### src/rtl/apb_fifo_bridge.sv
// APB slave fronting a synchronous FIFO: DATA writes push, DATA reads pop, plus STATUS/CTRL/THRESH registers.
// Optional threshold interrupt (irq port, THRESH register) is enabled by defining FIFO_IRQ_EN.
module apb_fifo_bridge #(
    parameter int DEPTH  = 16,
    parameter int DATA_W = 32,
    parameter int ADDR_W = 32
) (
    input  logic              clk,
    input  logic              rst_n,
    input  logic              channel_psel,
    input  logic              channel_penable,
    input  logic              channel_pwrite,
    input  logic [ADDR_W-1:0] channel_paddr,
    input  logic [DATA_W-1:0] channel_pwdata,
    output logic [DATA_W-1:0] channel_prdata,
    output logic              channel_pready
`ifdef FIFO_IRQ_EN
    ,
    output logic              irq
`endif
);

    localparam int CNT_W = $clog2(DEPTH) + 1;
    localparam int IDX_W = $clog2(DEPTH);

    typedef enum logic [1:0] {IDLE, ACCESS, RESP} state_t;
    typedef enum logic [1:0] {
        REG_DATA   = 2'd0,
        REG_STATUS = 2'd1,
        REG_CTRL   = 2'd2,
        REG_THRESH = 2'd3
    } reg_t;

    state_t state, state_next;

    logic              xfer_write;
    logic              xfer_mapped;
    reg_t              xfer_reg;
    logic [DATA_W-1:0] xfer_wdata;

    logic [DATA_W-1:0] mem [DEPTH];
    logic [CNT_W-1:0]  rptr, wptr, count;
    logic              ovf, udf;
    logic              empty, full, irq_flag;
    logic              addr_mapped;
    logic [DATA_W-1:0] status, rd_data;
    logic              commit, push, pop, ctrl_wr;

    assign empty = (count == CNT_W'(0));
    assign full  = (count == CNT_W'(DEPTH));

    // Low-order byte-lane bits and everything above the 16-byte window must be zero.
    always_comb begin
        addr_mapped = (channel_paddr[ADDR_W-1:4] == '0) && (channel_paddr[1:0] == 2'b00);
`ifndef FIFO_IRQ_EN
        if (channel_paddr[3:2] == REG_THRESH) addr_mapped = 1'b0;
`endif
    end

    // NOTE: every signal driven in always_comb gets a default first, so no path can infer a latch.
    always_comb begin
        state_next = state;
        case (state)
            IDLE:    if (channel_psel && !channel_penable) state_next = ACCESS;
            ACCESS: begin
                if (!channel_psel)         state_next = IDLE;
                else if (channel_penable)  state_next = RESP;
            end
            RESP:    state_next = IDLE;
            default: state_next = IDLE;
        endcase
    end

    // NOTE: sequential state uses non-blocking assignments so every register samples pre-edge values.
    always_ff @(posedge clk or negedge rst_n) begin
        if (!rst_n) begin
            state          <= IDLE;
            channel_pready <= 1'b0;
        end else begin
            state          <= state_next;
            channel_pready <= (state_next == RESP);
        end
    end

    always_ff @(posedge clk or negedge rst_n) begin
        if (!rst_n) begin
            xfer_write  <= 1'b0;
            xfer_mapped <= 1'b0;
            xfer_reg    <= REG_DATA;
            xfer_wdata  <= '0;
        end else if (state == IDLE && channel_psel && !channel_penable) begin
            xfer_write  <= channel_pwrite;
            xfer_mapped <= addr_mapped;
            xfer_reg    <= reg_t'(channel_paddr[3:2]);
            xfer_wdata  <= channel_pwdata;
        end
    end

`ifdef FIFO_IRQ_EN
    logic [CNT_W-1:0] thresh;
    logic             thresh_wr;

    assign thresh_wr = commit && xfer_write && (xfer_reg == REG_THRESH);

    always_ff @(posedge clk or negedge rst_n) begin
        if (!rst_n) begin
            thresh <= CNT_W'(DEPTH / 2);
            irq    <= 1'b0;
        end else begin
            if (thresh_wr) thresh <= xfer_wdata[CNT_W-1:0];
            irq <= (thresh != '0) && (count >= thresh);
        end
    end

    assign irq_flag = irq;
`else
    assign irq_flag = 1'b0;
`endif

    always_comb begin
        status           = '0;
        status[0]        = empty;
        status[1]        = full;
        status[2]        = ovf;
        status[3]        = udf;
        status[4]        = irq_flag;
        status[8 +: CNT_W] = count;
    end

    always_comb begin
        rd_data = '0;
        if (xfer_mapped) begin
            case (xfer_reg)
                REG_DATA:   if (!empty) rd_data = mem[rptr[IDX_W-1:0]];
                REG_STATUS: rd_data = status;
`ifdef FIFO_IRQ_EN
                REG_THRESH: rd_data[CNT_W-1:0] = thresh;
`endif
                default:    rd_data = '0;
            endcase
        end
    end

    always_ff @(posedge clk or negedge rst_n) begin
        if (!rst_n) begin
            channel_prdata <= '0;
        end else if (state == ACCESS && channel_psel && channel_penable && !xfer_write) begin
            channel_prdata <= rd_data;
        end
    end

    // Side effects land on the RESP -> IDLE edge, so an aborted or reset transfer never commits.
    assign commit  = (state == RESP) && xfer_mapped;
    assign push    = commit &&  xfer_write && (xfer_reg == REG_DATA);
    assign pop     = commit && !xfer_write && (xfer_reg == REG_DATA);
    assign ctrl_wr = commit &&  xfer_write && (xfer_reg == REG_CTRL);

    always_ff @(posedge clk or negedge rst_n) begin
        if (!rst_n) begin
            rptr  <= '0;
            wptr  <= '0;
            count <= '0;
            ovf   <= 1'b0;
            udf   <= 1'b0;
        end else begin
            if (ctrl_wr) begin
                if (xfer_wdata[0]) begin
                    rptr  <= '0;
                    wptr  <= '0;
                    count <= '0;
                end
                if (xfer_wdata[1]) begin
                    ovf <= 1'b0;
                    udf <= 1'b0;
                end
            end else if (push) begin
                if (full) begin
                    ovf <= 1'b1;
                end else begin
                    wptr  <= wptr + CNT_W'(1);
                    count <= count + CNT_W'(1);
                end
            end else if (pop) begin
                if (empty) begin
                    udf <= 1'b1;
                end else begin
                    rptr  <= rptr + CNT_W'(1);
                    count <= count - CNT_W'(1);
                end
            end
        end
    end

    // NOTE: storage array has no reset; only pointers/count define validity, and flush leaves contents alone.
    always_ff @(posedge clk) begin
        if (push && !full) mem[wptr[IDX_W-1:0]] <= xfer_wdata;
    end

endmodule

### config.mk
export PLATFORM = asap7
export DESIGN_NAME = apb_fifo_bridge
export DESIGN_NICKNAME = d
export VERILOG_FILES = /design/src/rtl/apb_fifo_bridge.sv
export SDC_FILE = /design/constraint.sdc
export NUM_CORES = 1
export LEC_CHECK = 0
export BUFFER_PORTS_ARGS = -buffer_cell BUFx2_ASAP7_75t_R
export CORE_MARGIN = 1.2
export CORE_UTILIZATION = 45
export CORNER = TC
export DETAILED_ROUTE_END_ITERATION = 10
export GPL_ROUTABILITY_DRIVEN = 0
export PLACE_DENSITY = 0.69
export SKIP_LAST_GASP = 1
export SLEW_MARGIN = 20
export SYNTH_ARGS = -nofsm -noshare
export SYNTH_HDL_FRONTEND = slang
export SYNTH_SLANG_ARGS = --single-unit
### constraint.sdc
# times in ps, capacitances in fF
create_clock -name clk -period 486 [get_ports clk]
set_clock_uncertainty 5 [all_clocks]
set_input_delay 97.2 -clock clk [delete_from_list [all_inputs] [get_ports clk]]
set_output_delay 97.2 -clock clk [all_outputs]
set_load 5 [all_outputs]
==> run summary, run 1 <==
CELLS AND AREA
-----------------------------------------------------------------------------------------
Leading cell types in the layout, fill and taps excluded                     DFFHQNx1, AOI21x1, NAND2x1, AND2x2, INVx1
Layout cell share with drive strength beyond 1                                     0.3445
Commonest non-fill, non-tap cell in the layout                                   DFFHQNx1
Relative area change from synthesis to final layout                                3.937%
Final std cells w/o fill                                                             3459
Fill cell count                                                                      4582
Final #Nets                                                                          3220
Final Cell Area                                                                441.9 um^2
Antenna diode instance count                                                            0
Max reg flops                                                                         512

CLOCK TREE
-----------------------------------------------------------------------------------------
CTS Hold Buffers Added                                                                  0
Number of post-CTS setup repair buffers                                                 0
Total number of H-tree levels                                                           2
Total CTS buffers                                                                      34
Cells resized by post-CTS repair                                                        0
CTS clock-pin slew for the worst setup and hold paths                               18 ps
Clock root cell                                                                     BUFx8
Insertion delay of the later-clocked pin in the worst-skew pair                     97 ps
Clock tree from TritonCTS                                                           built
Total number of clock tree sinks                                                      597
Buffers from clock root to sink, at most                                                3

DETAILED ROUTING
-----------------------------------------------------------------------------------------
Remaining design rule violation count                                                   0
Antenna Violating Nets Remaining                                                        0
Total Routed Length                                                              9.099 mm
WL M2                                                                            3.687 mm
Routed via count divided by cell count                                              7.850
Overall via count from detail_route                                                 27150
Average wire per standard cell                                                   2.631 um
Initial DRC Count                                                                     649
DR pass1 iterations                                                                     5
M4 wire length                                                                     766 um
Wire length on M3                                                                4.473 mm

CRITICAL PATH
-----------------------------------------------------------------------------------------
Arrival time at the worst endpoint                                                 508 ps
Worst Reg2Reg Path Length in Cells                                                      5
Worst endpoint required time                                                       552 ps
End of the worst register-to-register path                                   mem[14][15]$_DFFE_PP_
Worst Path Max Fanout                                                                  33
Origin of the critical flop-to-flop path                                     state[0]$_DFF_PN0_
Critical Setup Path Class                                                      reg -> reg
Launching element type of the critical path                                      register
Reg-to-reg setup timing slack                                                       44 ps
Crit end category                                                                register

TIMING
-----------------------------------------------------------------------------------------
Minimum period implied by the final worst setup slack                            441.8 ps
Setup TNS after final layout                                                         0 ps
Unrepaired setup endpoints after global routing                                        no
Least-Margin Pin Slew                                                            342.2 ps
Remaining max-slew budget at the tightest pin                                    -0.06940
Final critical-path share of the clock period                                      0.9091
Max Transition Viols Final                                                             44
Maximum operating frequency                                                     2.263 GHz
Final setup violation count                                                             0
Smallest hold slack                                                              15.22 ps
Final hold viol count                                                                   0

SYNTH
-----------------------------------------------------------------------------------------
Post-Syn Instances                                                                   3159
Yosys warnings                                                                          1
Proportion of register bits with asynchronous set or reset after synthesis         0.1424
Distinct cell type count of the synthesized netlist                                    44
Prevailing post-synth register cell                                              DFFHQNx1
Main area contributors after synthesis                                       DFFHQNx1, AOI21x1, DFFASRHQNx1, NAND2x1, OA211x2
Fraction of post-synthesis cell area in the top cell type by area                  0.3512
Post-Synthesis Cell Area                                                       425.1 um^2
Post-synthesis register bit count                                                     597
Proportion of synthesized chip area in sequential cells                            0.4270
Mean cell area of the mapped netlist                                          0.1346 um^2
Library cell with the largest summed area after synthesis                        DFFHQNx1

POWER AND IR DROP
-----------------------------------------------------------------------------------------
Net switching share of the total power                                             0.2597
Sw power                                                                         726.8 uW
Power per standard cell area                                                 6334 mW/mm^2
Part of the power in registers                                                      0.552
Largest vdd supply drop                                                          3.457 mV
Clock share of power                                                                0.401
Pleak                                                                           0.4711 uW
Cell Int Power                                                                    2071 uW
Relative contribution of combinational cells to total power                         0.047

PLACEMENT
-----------------------------------------------------------------------------------------
Post-placement cell area                                                       427.1 um^2
Post-detailed-placement half-perimeter wirelength                                5.495 mm
Instance count after placement with tap cells included                               3397
Port bufs                                                                             101

DIE
-----------------------------------------------------------------------------------------
Die Y                                                                            33.14 um
Top-Level Pins                                                                        102
Total Die Area                                                               0.001098 mm^2
CORE AREA                                                                      935.8 um^2
Floorplan row count                                                                   113
Initial core utilization                                                           0.4543
Die boundary width                                                               33.14 um

HOLD PATH
-----------------------------------------------------------------------------------------
Type of the tightest min-delay check                                            in -> reg
Number of cells on the worst hold path                                                  2
Hold endpoint                                                                xfer_wdata[31]$_DFFE_PN0P_
Hold wc startpoint                                                           channel_pwdata[31]

RUN STATUS
-----------------------------------------------------------------------------------------
Run status                                                                   finished with violations
Violated checks                                                              max-slew violations

FLOW RUN
-----------------------------------------------------------------------------------------
Max-capacitance violation count                                                         0

GRT
-----------------------------------------------------------------------------------------
First-pass GRT wire length                                                       13.70 mm
GRT Residual Overflow                                                                   0
Pin count of the biggest net entering global routing                                  130
Overall Global Routing Usage                                                      0.09766
Vias in the first global route                                                      24110

-- through the flow --
| step | total power [uW] | util | setup WS, ps |
|---|---|---|---|
| floorplan | 1707 | - | 143.3 |
| global placement | 1723 | 0.4564 | 69.77 |
| detailed placement | 1723 | 0.4564 | 66.85 |
| CTS | 2810 | 0.4722 | 54.54 |
| global route | 2858 | 0.4722 | 34.11 |
| finish | 2799 | 0.4722 | 44.19 |
-- cells in the mapped netlist (all sizes together), types with 13 or more instances --
cell type / n
DFFHQN: 512
AND2: 456
AOI21: 437
NAND2: 345
INV: 311
BUF: 294
OA211: 257
OR3: 139
DFFASRHQN: 85
OA21: 80
AO21: 66
NOR2: 38
AO33: 31
OR5: 20
AND3: 15
OR4: 13
-- critical path: stages, from the launching register on --
cell and delay, ps:
DFFASRHQNx1 83, INVx4 16, OR5x1 92, OR5x2 132, AND2x2 52, AOI21x1 13
-- layout make-up --
type                       instances  area (um^2)  area share
multi-input combinational       1956        205.6      0.4653
sequential                       597        181.5      0.4108
timing repair buffer             165        14.32     0.03240
inverter                         311        13.72     0.03105
clock buffer                      49        13.43     0.03039
tap                              283        8.252     0.01868
tie                               85        3.718    0.008414
clock inverter                    13        1.327    0.003003
-- worst max path at each step --
stage | from | to | cells past startpoint
2_1_floorplan | channel_pready$_DFF_PN0_ | count[3]$_DFFE_PN0P_ | 9
3_3_place_gp | state[0]$_DFF_PN0_ | mem[14][18]$_DFFE_PP_ | 5
3_5_place_dp | state[0]$_DFF_PN0_ | mem[14][15]$_DFFE_PP_ | 5
4_1_cts | state[0]$_DFF_PN0_ | mem[14][15]$_DFFE_PP_ | 5
5_1_grt | state[0]$_DFF_PN0_ | mem[14][15]$_DFFE_PP_ | 5
6_report | state[0]$_DFF_PN0_ | mem[14][15]$_DFFE_PP_ | 5
-- per-layer routing --
metal	global-route usage	share of wire
M2	0.2383	0.41
M3	0.2027	0.49
M4	0.01871	0.084
M5	0.01386	0.019
M6	0	0
M7	0	0
-- cells by family after synthesis --
logic type,Yosys count,synth area share
xor+xnor,4,0.001509
fa+ha+maj,2,0.0007888
simple gates,1059,0.2413
flops,597,0.4270
buf+inv,605,0.08934
other cells,1,0.0001029
compound gates,891,0.2400
-- power groups by stage --
stage | logic [uW] | registers [uW] | clock network [uW]
6_report | 132 | 1540 | 1120
5_1_grt | 140 | 1550 | 1170
4_1_cts | 132 | 1550 | 1130
3_5_place_dp | 132 | 1590 | 0
3_3_place_gp | 131 | 1590 | 0
2_1_floorplan | 228 | 1480 | 0
No activity file was read; power rests on OpenSTA's default activity.
==> run 2: changes to the inputs <==
Settings changed: RECOVER_POWER set to 25.
==> run 2 against run 1 <==
Against the previous run: the run now ends clean; worst setup slack got worse by 12 ps; non-clock buffer count is the same; register-to-register slack worse by 12 ps.
==> run summary, run 2 (synthesized netlist as in run 1, its figures left out) <==
CRITICAL PATH
------------------------------------------------------------------------------
Origin of the critical flop-to-flop path                          xfer_write$_DFFE_PN0P_
Cell with the largest stage delay on the worst path                      BUFx2
Reg-to-reg setup timing slack                                            32 ps   -12 ps
Chain of cells forming the critical path                          INVx1, AND5x1, AND5x1, BUFx2, OA21x2
End of the worst register-to-register path                        mem[15][13]$_DFFE_PP_
Worst endpoint required time                                            557 ps   +5 ps
Critical Setup Path Class                                           reg -> reg
Worst setup path start                                            xfer_write$_DFFE_PN0P_
Crit end category                                                     register
Longest individual stage delay on the worst path                        104 ps   -28 ps
Worst Path Max Fanout                                                       44   +33%
Worst Reg2Reg Path Length in Cells                                           5   unchanged
Worst setup path end                                              mem[15][13]$_DFFE_PP_
Launching element type of the critical path                           register
Most used cell along the critical path                                  AND5x1
Arrival time at the worst endpoint                                      525 ps   +17 ps

DIE
------------------------------------------------------------------------------
CORE AREA                                                           935.8 um^2   unchanged
Total Die Area                                                    0.001098 mm^2   unchanged
Top-Level Pins                                                             102   unchanged
Die Y                                                                 33.14 um   unchanged
Floorplan row count                                                        113   unchanged
Initial core utilization                                                0.4543   unchanged
Die boundary width                                                    33.14 um   unchanged

CELLS AND AREA
------------------------------------------------------------------------------
Relative area change from synthesis to final layout                     3.817%
Layout cell share with drive strength beyond 1                          0.3435   -0.0009446
Leading cell types in the layout, fill and taps excluded          DFFHQNx1, AOI21x1, NAND2x1, AND2x2, INVx1
Utilization after layout                                                0.4716   -0.0005460
Max reg flops                                                              512   unchanged
Final Cell Area                                                     441.4 um^2   -0.12%
Commonest non-fill, non-tap cell in the layout                        DFFHQNx1
Final std cells w/o fill                                                  3459   unchanged
Antenna diode instance count                                                 0   unchanged
Final #Nets                                                               3220   unchanged

TIMING
------------------------------------------------------------------------------
Final setup violation count                                                  0   unchanged
Max Transition Viols Final                                                   0   -100%
Setup TNS after final layout                                              0 ps   unchanged
Unrepaired setup endpoints after global routing                             no
Least-Margin Pin Slew                                                 308.4 ps   -33.79 ps
Maximum operating frequency                                          2.202 GHz   -2.7%
Remaining max-slew budget at the tightest pin                          0.03620   +0.1056
Minimum period implied by the final worst setup slack                 454.2 ps   +12.40 ps
Final critical-path share of the clock period                           0.9346   +0.02551
Minimum setup slack in the final design                               31.79 ps   -12.40 ps
Final hold viol count                                                        0   unchanged

POWER AND IR DROP
------------------------------------------------------------------------------
Clock share of power                                                     0.401   about the same
Pleak                                                                0.4700 uW   -0.22%
Cell Int Power                                                         2070 uW   about the same
Part of the power in registers                                           0.552   about the same
Power per standard cell area                                      6337 mW/mm^2   about the same
Net switching share of the total power                                  0.2595   about the same
Sw power                                                              725.8 uW   -0.14%
Largest vdd supply drop                                               3.455 mV   about the same
Relative contribution of combinational cells to total power              0.047   about the same

PLACEMENT
------------------------------------------------------------------------------
Port bufs                                                                  101   unchanged
Post-detailed-placement half-perimeter wirelength                     5.495 mm   unchanged
Post-placement cell area                                            427.1 um^2   unchanged
Instance count after placement with tap cells included                    3397   unchanged
Pre-CTS worst setup slack                                             66.85 ps   unchanged

HOLD PATH
------------------------------------------------------------------------------
Type of the tightest min-delay check                                 in -> reg

DETAILED ROUTING
------------------------------------------------------------------------------
Remaining design rule violation count                                        0   unchanged
Average wire per standard cell                                        2.631 um   about the same
Overall via count from detail_route                                      27220   +0.24%
DR pass1 iterations                                                          4   -1
Total Routed Length                                                   9.101 mm   about the same
Initial DRC Count                                                          709   +9.2%
Antenna Violating Nets Remaining                                             0   unchanged
Routed via count divided by cell count                                   7.869   +0.24%

CLOCK TREE
------------------------------------------------------------------------------
Total number of H-tree levels                                                2   unchanged
Total number of clock tree sinks                                           597   unchanged
Insertion delay of the later-clocked pin in the worst-skew pair          97 ps   about the same
CTS Hold Buffers Added                                                       0   unchanged
Cells resized by post-CTS repair                                             0   unchanged
CTS clock-pin slew for the worst setup and hold paths                    20 ps   +2 ps
Buffers from clock root to sink, at most                                     3   unchanged
Clock tree from TritonCTS                                                built
Total CTS buffers                                                           34   unchanged
Number of post-CTS setup repair buffers                                      0   unchanged
Clock root cell                                                          BUFx8

GRT
------------------------------------------------------------------------------
M3 capacity usage during global routing                                 0.2027   unchanged
GRT Residual Overflow                                                        0   unchanged
Overall Global Routing Usage                                           0.09766   unchanged
Gr busiest metal                                                            M2
Vias in the first global route                                           24110   unchanged
Pin count of the biggest net entering global routing                       130   unchanged
M2 global-route usage                                                   0.2383   unchanged
First-pass GRT wire length                                            13.70 mm   unchanged
M4 GRT Util                                                            0.01871   unchanged

FLOW RUN
------------------------------------------------------------------------------
Max-capacitance violation count                                              0   unchanged

RUN STATUS
------------------------------------------------------------------------------
Run status                                                        finished clean

run 2: worst min-delay path by stage:
stage | end | cells after the start | start | slack (ps)
final | xfer_wdata[5]$_DFFE_PN0P_ | 2 | channel_pwdata[5] | 14
after global routing | xfer_wdata[31]$_DFFE_PN0P_ | 2 | channel_pwdata[31] | 8
after CTS | xfer_wdata[31]$_DFFE_PN0P_ | 2 | channel_pwdata[31] | 8
after detailed placement | mem[12][24]$_DFFE_PP_ | 1 | mem[12][24]$_DFFE_PP_ | 50
after global placement | mem[12][22]$_DFFE_PP_ | 1 | mem[12][22]$_DFFE_PP_ | 49
after floorplan | mem[12][10]$_DFFE_PP_ | 1 | mem[12][10]$_DFFE_PP_ | 48
run 2: final cells by class:
| class | count | area, um^2 |
|---|---|---|
| inverters | 311 | 13.72 |
| clock inverters | 13 | 1.327 |
| clock buffers | 49 | 13.43 |
| well taps | 283 | 8.252 |
| fillers | 4588 | 494.5 |
| multi-input cells | 1956 | 205.4 |
| repair buffers | 165 | 14.01 |
| tie cells | 85 | 3.718 |
| flip-flops and latches | 597 | 181.5 |
run 2: through the flow:
step | power [uW] | hold WS, ps
floorplan | 1707 | 48.46
global placement | 1723 | 49.43
detailed placement | 1723 | 50.00
CTS | 2810 | 8.286
global route | 2857 | 7.575
finish | 2797 | 13.73
run 2: worst max-delay path: cells and delay by family (launching register included):
kind	cells	cell delay [ps]
buf+inv	2	132
flops	1	87
simple gates	2	129
compound gates	1	52
run 2: power groups by stage:
stage	logic, uW	registers (uW)	clock network, uW
after global placement	131	1590	0
after floorplan	228	1480	0
after CTS	132	1550	1130
final	132	1540	1120
after global routing	139	1550	1170
after detailed placement	132	1590	0
run 2: routing by layer:
metal  vias to the layer above  share of wire  wire, um
M1                       10340              -         -
M2                       15440           0.41      3713
M3                        1292           0.49      4488
M4                         150          0.081       739
M5                           0          0.018       160
M6                           0              0         0
M7                           -              0         0
==> run 3: changes to the inputs <==
Settings changed: CTS_CLUSTER_DIAMETER set to 10.
Clock period 486 ps to 465 ps, I/O delays scaled along.
==> run 3 against run 2 <==
Against the previous run: cell count rose by 0.78%; flip-flop and latch count stayed put; critical endpoint is now mem[4][15]$_DFFE_PP_; sequential power grew 5%; largest cell class unchanged; clock power increased by 7%; critical path depth rose by 1; utilization grew 0.36 points; die area is the same; total power increased by 5.7%; final area increased by 0.76%; combinational power rose by 8%; worst setup slack improved by 6.0 ps.
==> run summary, run 3 (synthesized netlist as in run 1, its figures left out) <==
RUN STATUS
------------------------------------------------------------------------------
Run status                                                        finished clean

DETAILED ROUTING
------------------------------------------------------------------------------
Routed via count divided by cell count                                   7.799   -0.88%
DR pass1 iterations                                                          4   unchanged
Initial DRC Count                                                          526   -26%
Remaining design rule violation count                                        0   unchanged
Overall via count from detail_route                                      27190   -0.11%
Average wire per standard cell                                        2.637 um   +0.24%
Antenna Violating Nets Remaining                                             0   unchanged
Total Routed Length                                                   9.194 mm   +1.0%

TIMING
------------------------------------------------------------------------------
Setup TNS after final layout                                              0 ps   unchanged
Minimum setup slack in the final design                               37.78 ps   +5.994 ps
Unrepaired setup endpoints after global routing                             no
Final setup violation count                                                  0   unchanged
Minimum period implied by the final worst setup slack                 427.2 ps   -26.99 ps
Remaining max-slew budget at the tightest pin                           0.2549   +0.2187
Smallest hold slack                                                   9.563 ps   -4.170 ps
Least-Margin Pin Slew                                                 238.4 ps   -69.98 ps
Final hold viol count                                                        0   unchanged
Max Transition Viols Final                                                   0   unchanged
Final critical-path share of the clock period                           0.9187   -0.01584
Maximum operating frequency                                          2.341 GHz   +6.3%

CLOCK TREE
------------------------------------------------------------------------------
Cells resized by post-CTS repair                                             0   unchanged
Clock root cell                                                          BUFx8
Number of post-CTS setup repair buffers                                      0   unchanged
Total number of clock tree sinks                                           597   unchanged
Buffers from clock root to sink, at most                                     3   unchanged
CTS clock-pin slew for the worst setup and hold paths                    19 ps   about the same
Total CTS buffers                                                           35   +2.9%
Insertion delay of the later-clocked pin in the worst-skew pair          97 ps   about the same
Clock tree from TritonCTS                                                built
Total number of H-tree levels                                                2   unchanged

GRT
------------------------------------------------------------------------------
GRT Residual Overflow                                                        0   unchanged
Pin count of the biggest net entering global routing                       130   unchanged
Vias in the first global route                                           24000   -0.46%
Overall Global Routing Usage                                           0.09828   +0.0006176
First-pass GRT wire length                                            13.73 mm   +0.26%

CRITICAL PATH
------------------------------------------------------------------------------
Crit end category                                                     register
Worst Path Max Fanout                                                       21   -52%
Critical Setup Path Class                                           reg -> reg
Launching element type of the critical path                           register
Arrival time at the worst endpoint                                      501 ps   -24 ps
Worst endpoint required time                                            539 ps   -18 ps

CELLS AND AREA
------------------------------------------------------------------------------
Layout cell share with drive strength beyond 1                          0.3490   +0.005534
Area of the multi-input gates                                       205.4 um^2   about the same
Final #Nets                                                               3247   +0.84%
Commonest non-fill, non-tap cell in the layout                        DFFHQNx1
Antenna diode instance count                                                 0   unchanged
Max reg flops                                                              512   unchanged
Fill cell count                                                           4610   +0.48%
Final Cell Area                                                     444.7 um^2   +0.76%
Relative area change from synthesis to final layout                     4.609%
Footprint of the flip-flops and latches                             181.5 um^2   unchanged
Leading cell types in the layout, fill and taps excluded          DFFHQNx1, AOI21x1, NAND2x1, AND2x2, INVx1

DIE
------------------------------------------------------------------------------
Die boundary width                                                    33.14 um   unchanged
Initial core utilization                                                0.4543   unchanged
CORE AREA                                                           935.8 um^2   unchanged
Total Die Area                                                    0.001098 mm^2   unchanged
Top-Level Pins                                                             102   unchanged
Floorplan row count                                                        113   unchanged
Die Y                                                                 33.14 um   unchanged

POWER AND IR DROP
------------------------------------------------------------------------------
Power per standard cell area                                      6647 mW/mm^2   +4.9%
Cell Int Power                                                         2176 uW   +5.1%
Net switching share of the total power                                  0.2637   +0.004143
Part of the power in registers                                           0.545   -0.007
Sw power                                                              779.4 uW   +7.4%
Overall Power                                                          2956 uW   +5.7%
Pleak                                                                0.4767 uW   +1.4%
Largest vdd supply drop                                               3.386 mV   -2.0%
Relative contribution of combinational cells to total power              0.048   about the same
Clock share of power                                                     0.407   +0.006

HOLD PATH
------------------------------------------------------------------------------
Type of the tightest min-delay check                                 in -> reg

PLACEMENT
------------------------------------------------------------------------------
Post-detailed-placement half-perimeter wirelength                     5.761 mm   +4.8%
Port bufs                                                                  101   unchanged
Post-placement cell area                                            429.6 um^2   +0.58%
Pre-CTS worst setup slack                                             79.66 ps   +12.81 ps

FLOW RUN
------------------------------------------------------------------------------
Max-capacitance violation count                                              0   unchanged

[run 3: changes by cell type in the layout (fill, tap and decap cells not counted), moves of 2 or more]
cell and delta:
INVx3 -4, BUFx8 -2, BUFx3 +20, BUFx2 +3, BUFx10 +4, BUFx6f +3
[run 3: power groups by stage]
stage	clock, uW	combinational (uW)	sequential, uW
finish	1200	142	1610
global route	1250	150	1610
CTS	1210	144	1610
detailed placement	0	143	1660
global placement	0	142	1660
floorplan	0	238	1550
[run 3: cell type report]
type / instances / area share
clock buffers: 51 / 0.03049
flip-flops and latches: 597 / 0.4082
clock inverters: 12 / 0.004557
multi-input cells: 1956 / 0.4618
tie cells: 85 / 0.008360
well taps: 283 / 0.01856
inverters: 311 / 0.03082
repair buffers: 191 / 0.03721
[run 3: layer usage]
layer,routed length (um),up-vias,GRT usage
M2,3652,15380,0.2371
M5,151,0,0.01257
M1,-,10390,-
M3,4613,1273,0.2087
M6,0,0,0
M4,777,145,0.01674
M7,0,-,0
[run 3: path summary, 6_finish.rpt]
path | from | to | slack, ps | cells past startpoint
worst max-delay path | xfer_write$_DFFE_PN0P_ | mem[4][15]$_DFFE_PP_ | 38 | 6
worst min-delay path | channel_pwdata[31] | xfer_wdata[31]$_DFFE_PN0P_ | 10 | 2
worst max register to register | xfer_write$_DFFE_PN0P_ | mem[4][15]$_DFFE_PP_ | 38 | 6
worst min register to register | mem[12][1]$_DFFE_PP_ | mem[12][1]$_DFFE_PP_ | 49 | 1
max in group asynchronous | rst_n | channel_prdata[25]$_DFFE_PN0P_ | 267 | 3
min in group asynchronous | rst_n | xfer_wdata[9]$_DFFE_PN0P_ | 34 | 2
[run 3: timing repair]
item,CTS,global route
hold buffers,0,1
setup endpoints to repair,0,0
endpoints found under the hold margin,0,1
[run 3: critical path, stage by stage, from the launching register on]
cell and delay (ps):
DFFASRHQNx1 86, INVx1 27, AND5x1 71, AND3x1 70, AND3x2 75, BUFx6f 44
AOI21x1 16
[run 3: per-stage QoR]
stage | std cells | utilization
after global placement | 3422 | 0.4591
after floorplan | 3243 | -
after detailed placement | 3422 | 0.4591
after CTS | 3485 | 0.4757
final | 3486 | 0.4752
after global routing | 3486 | 0.4752
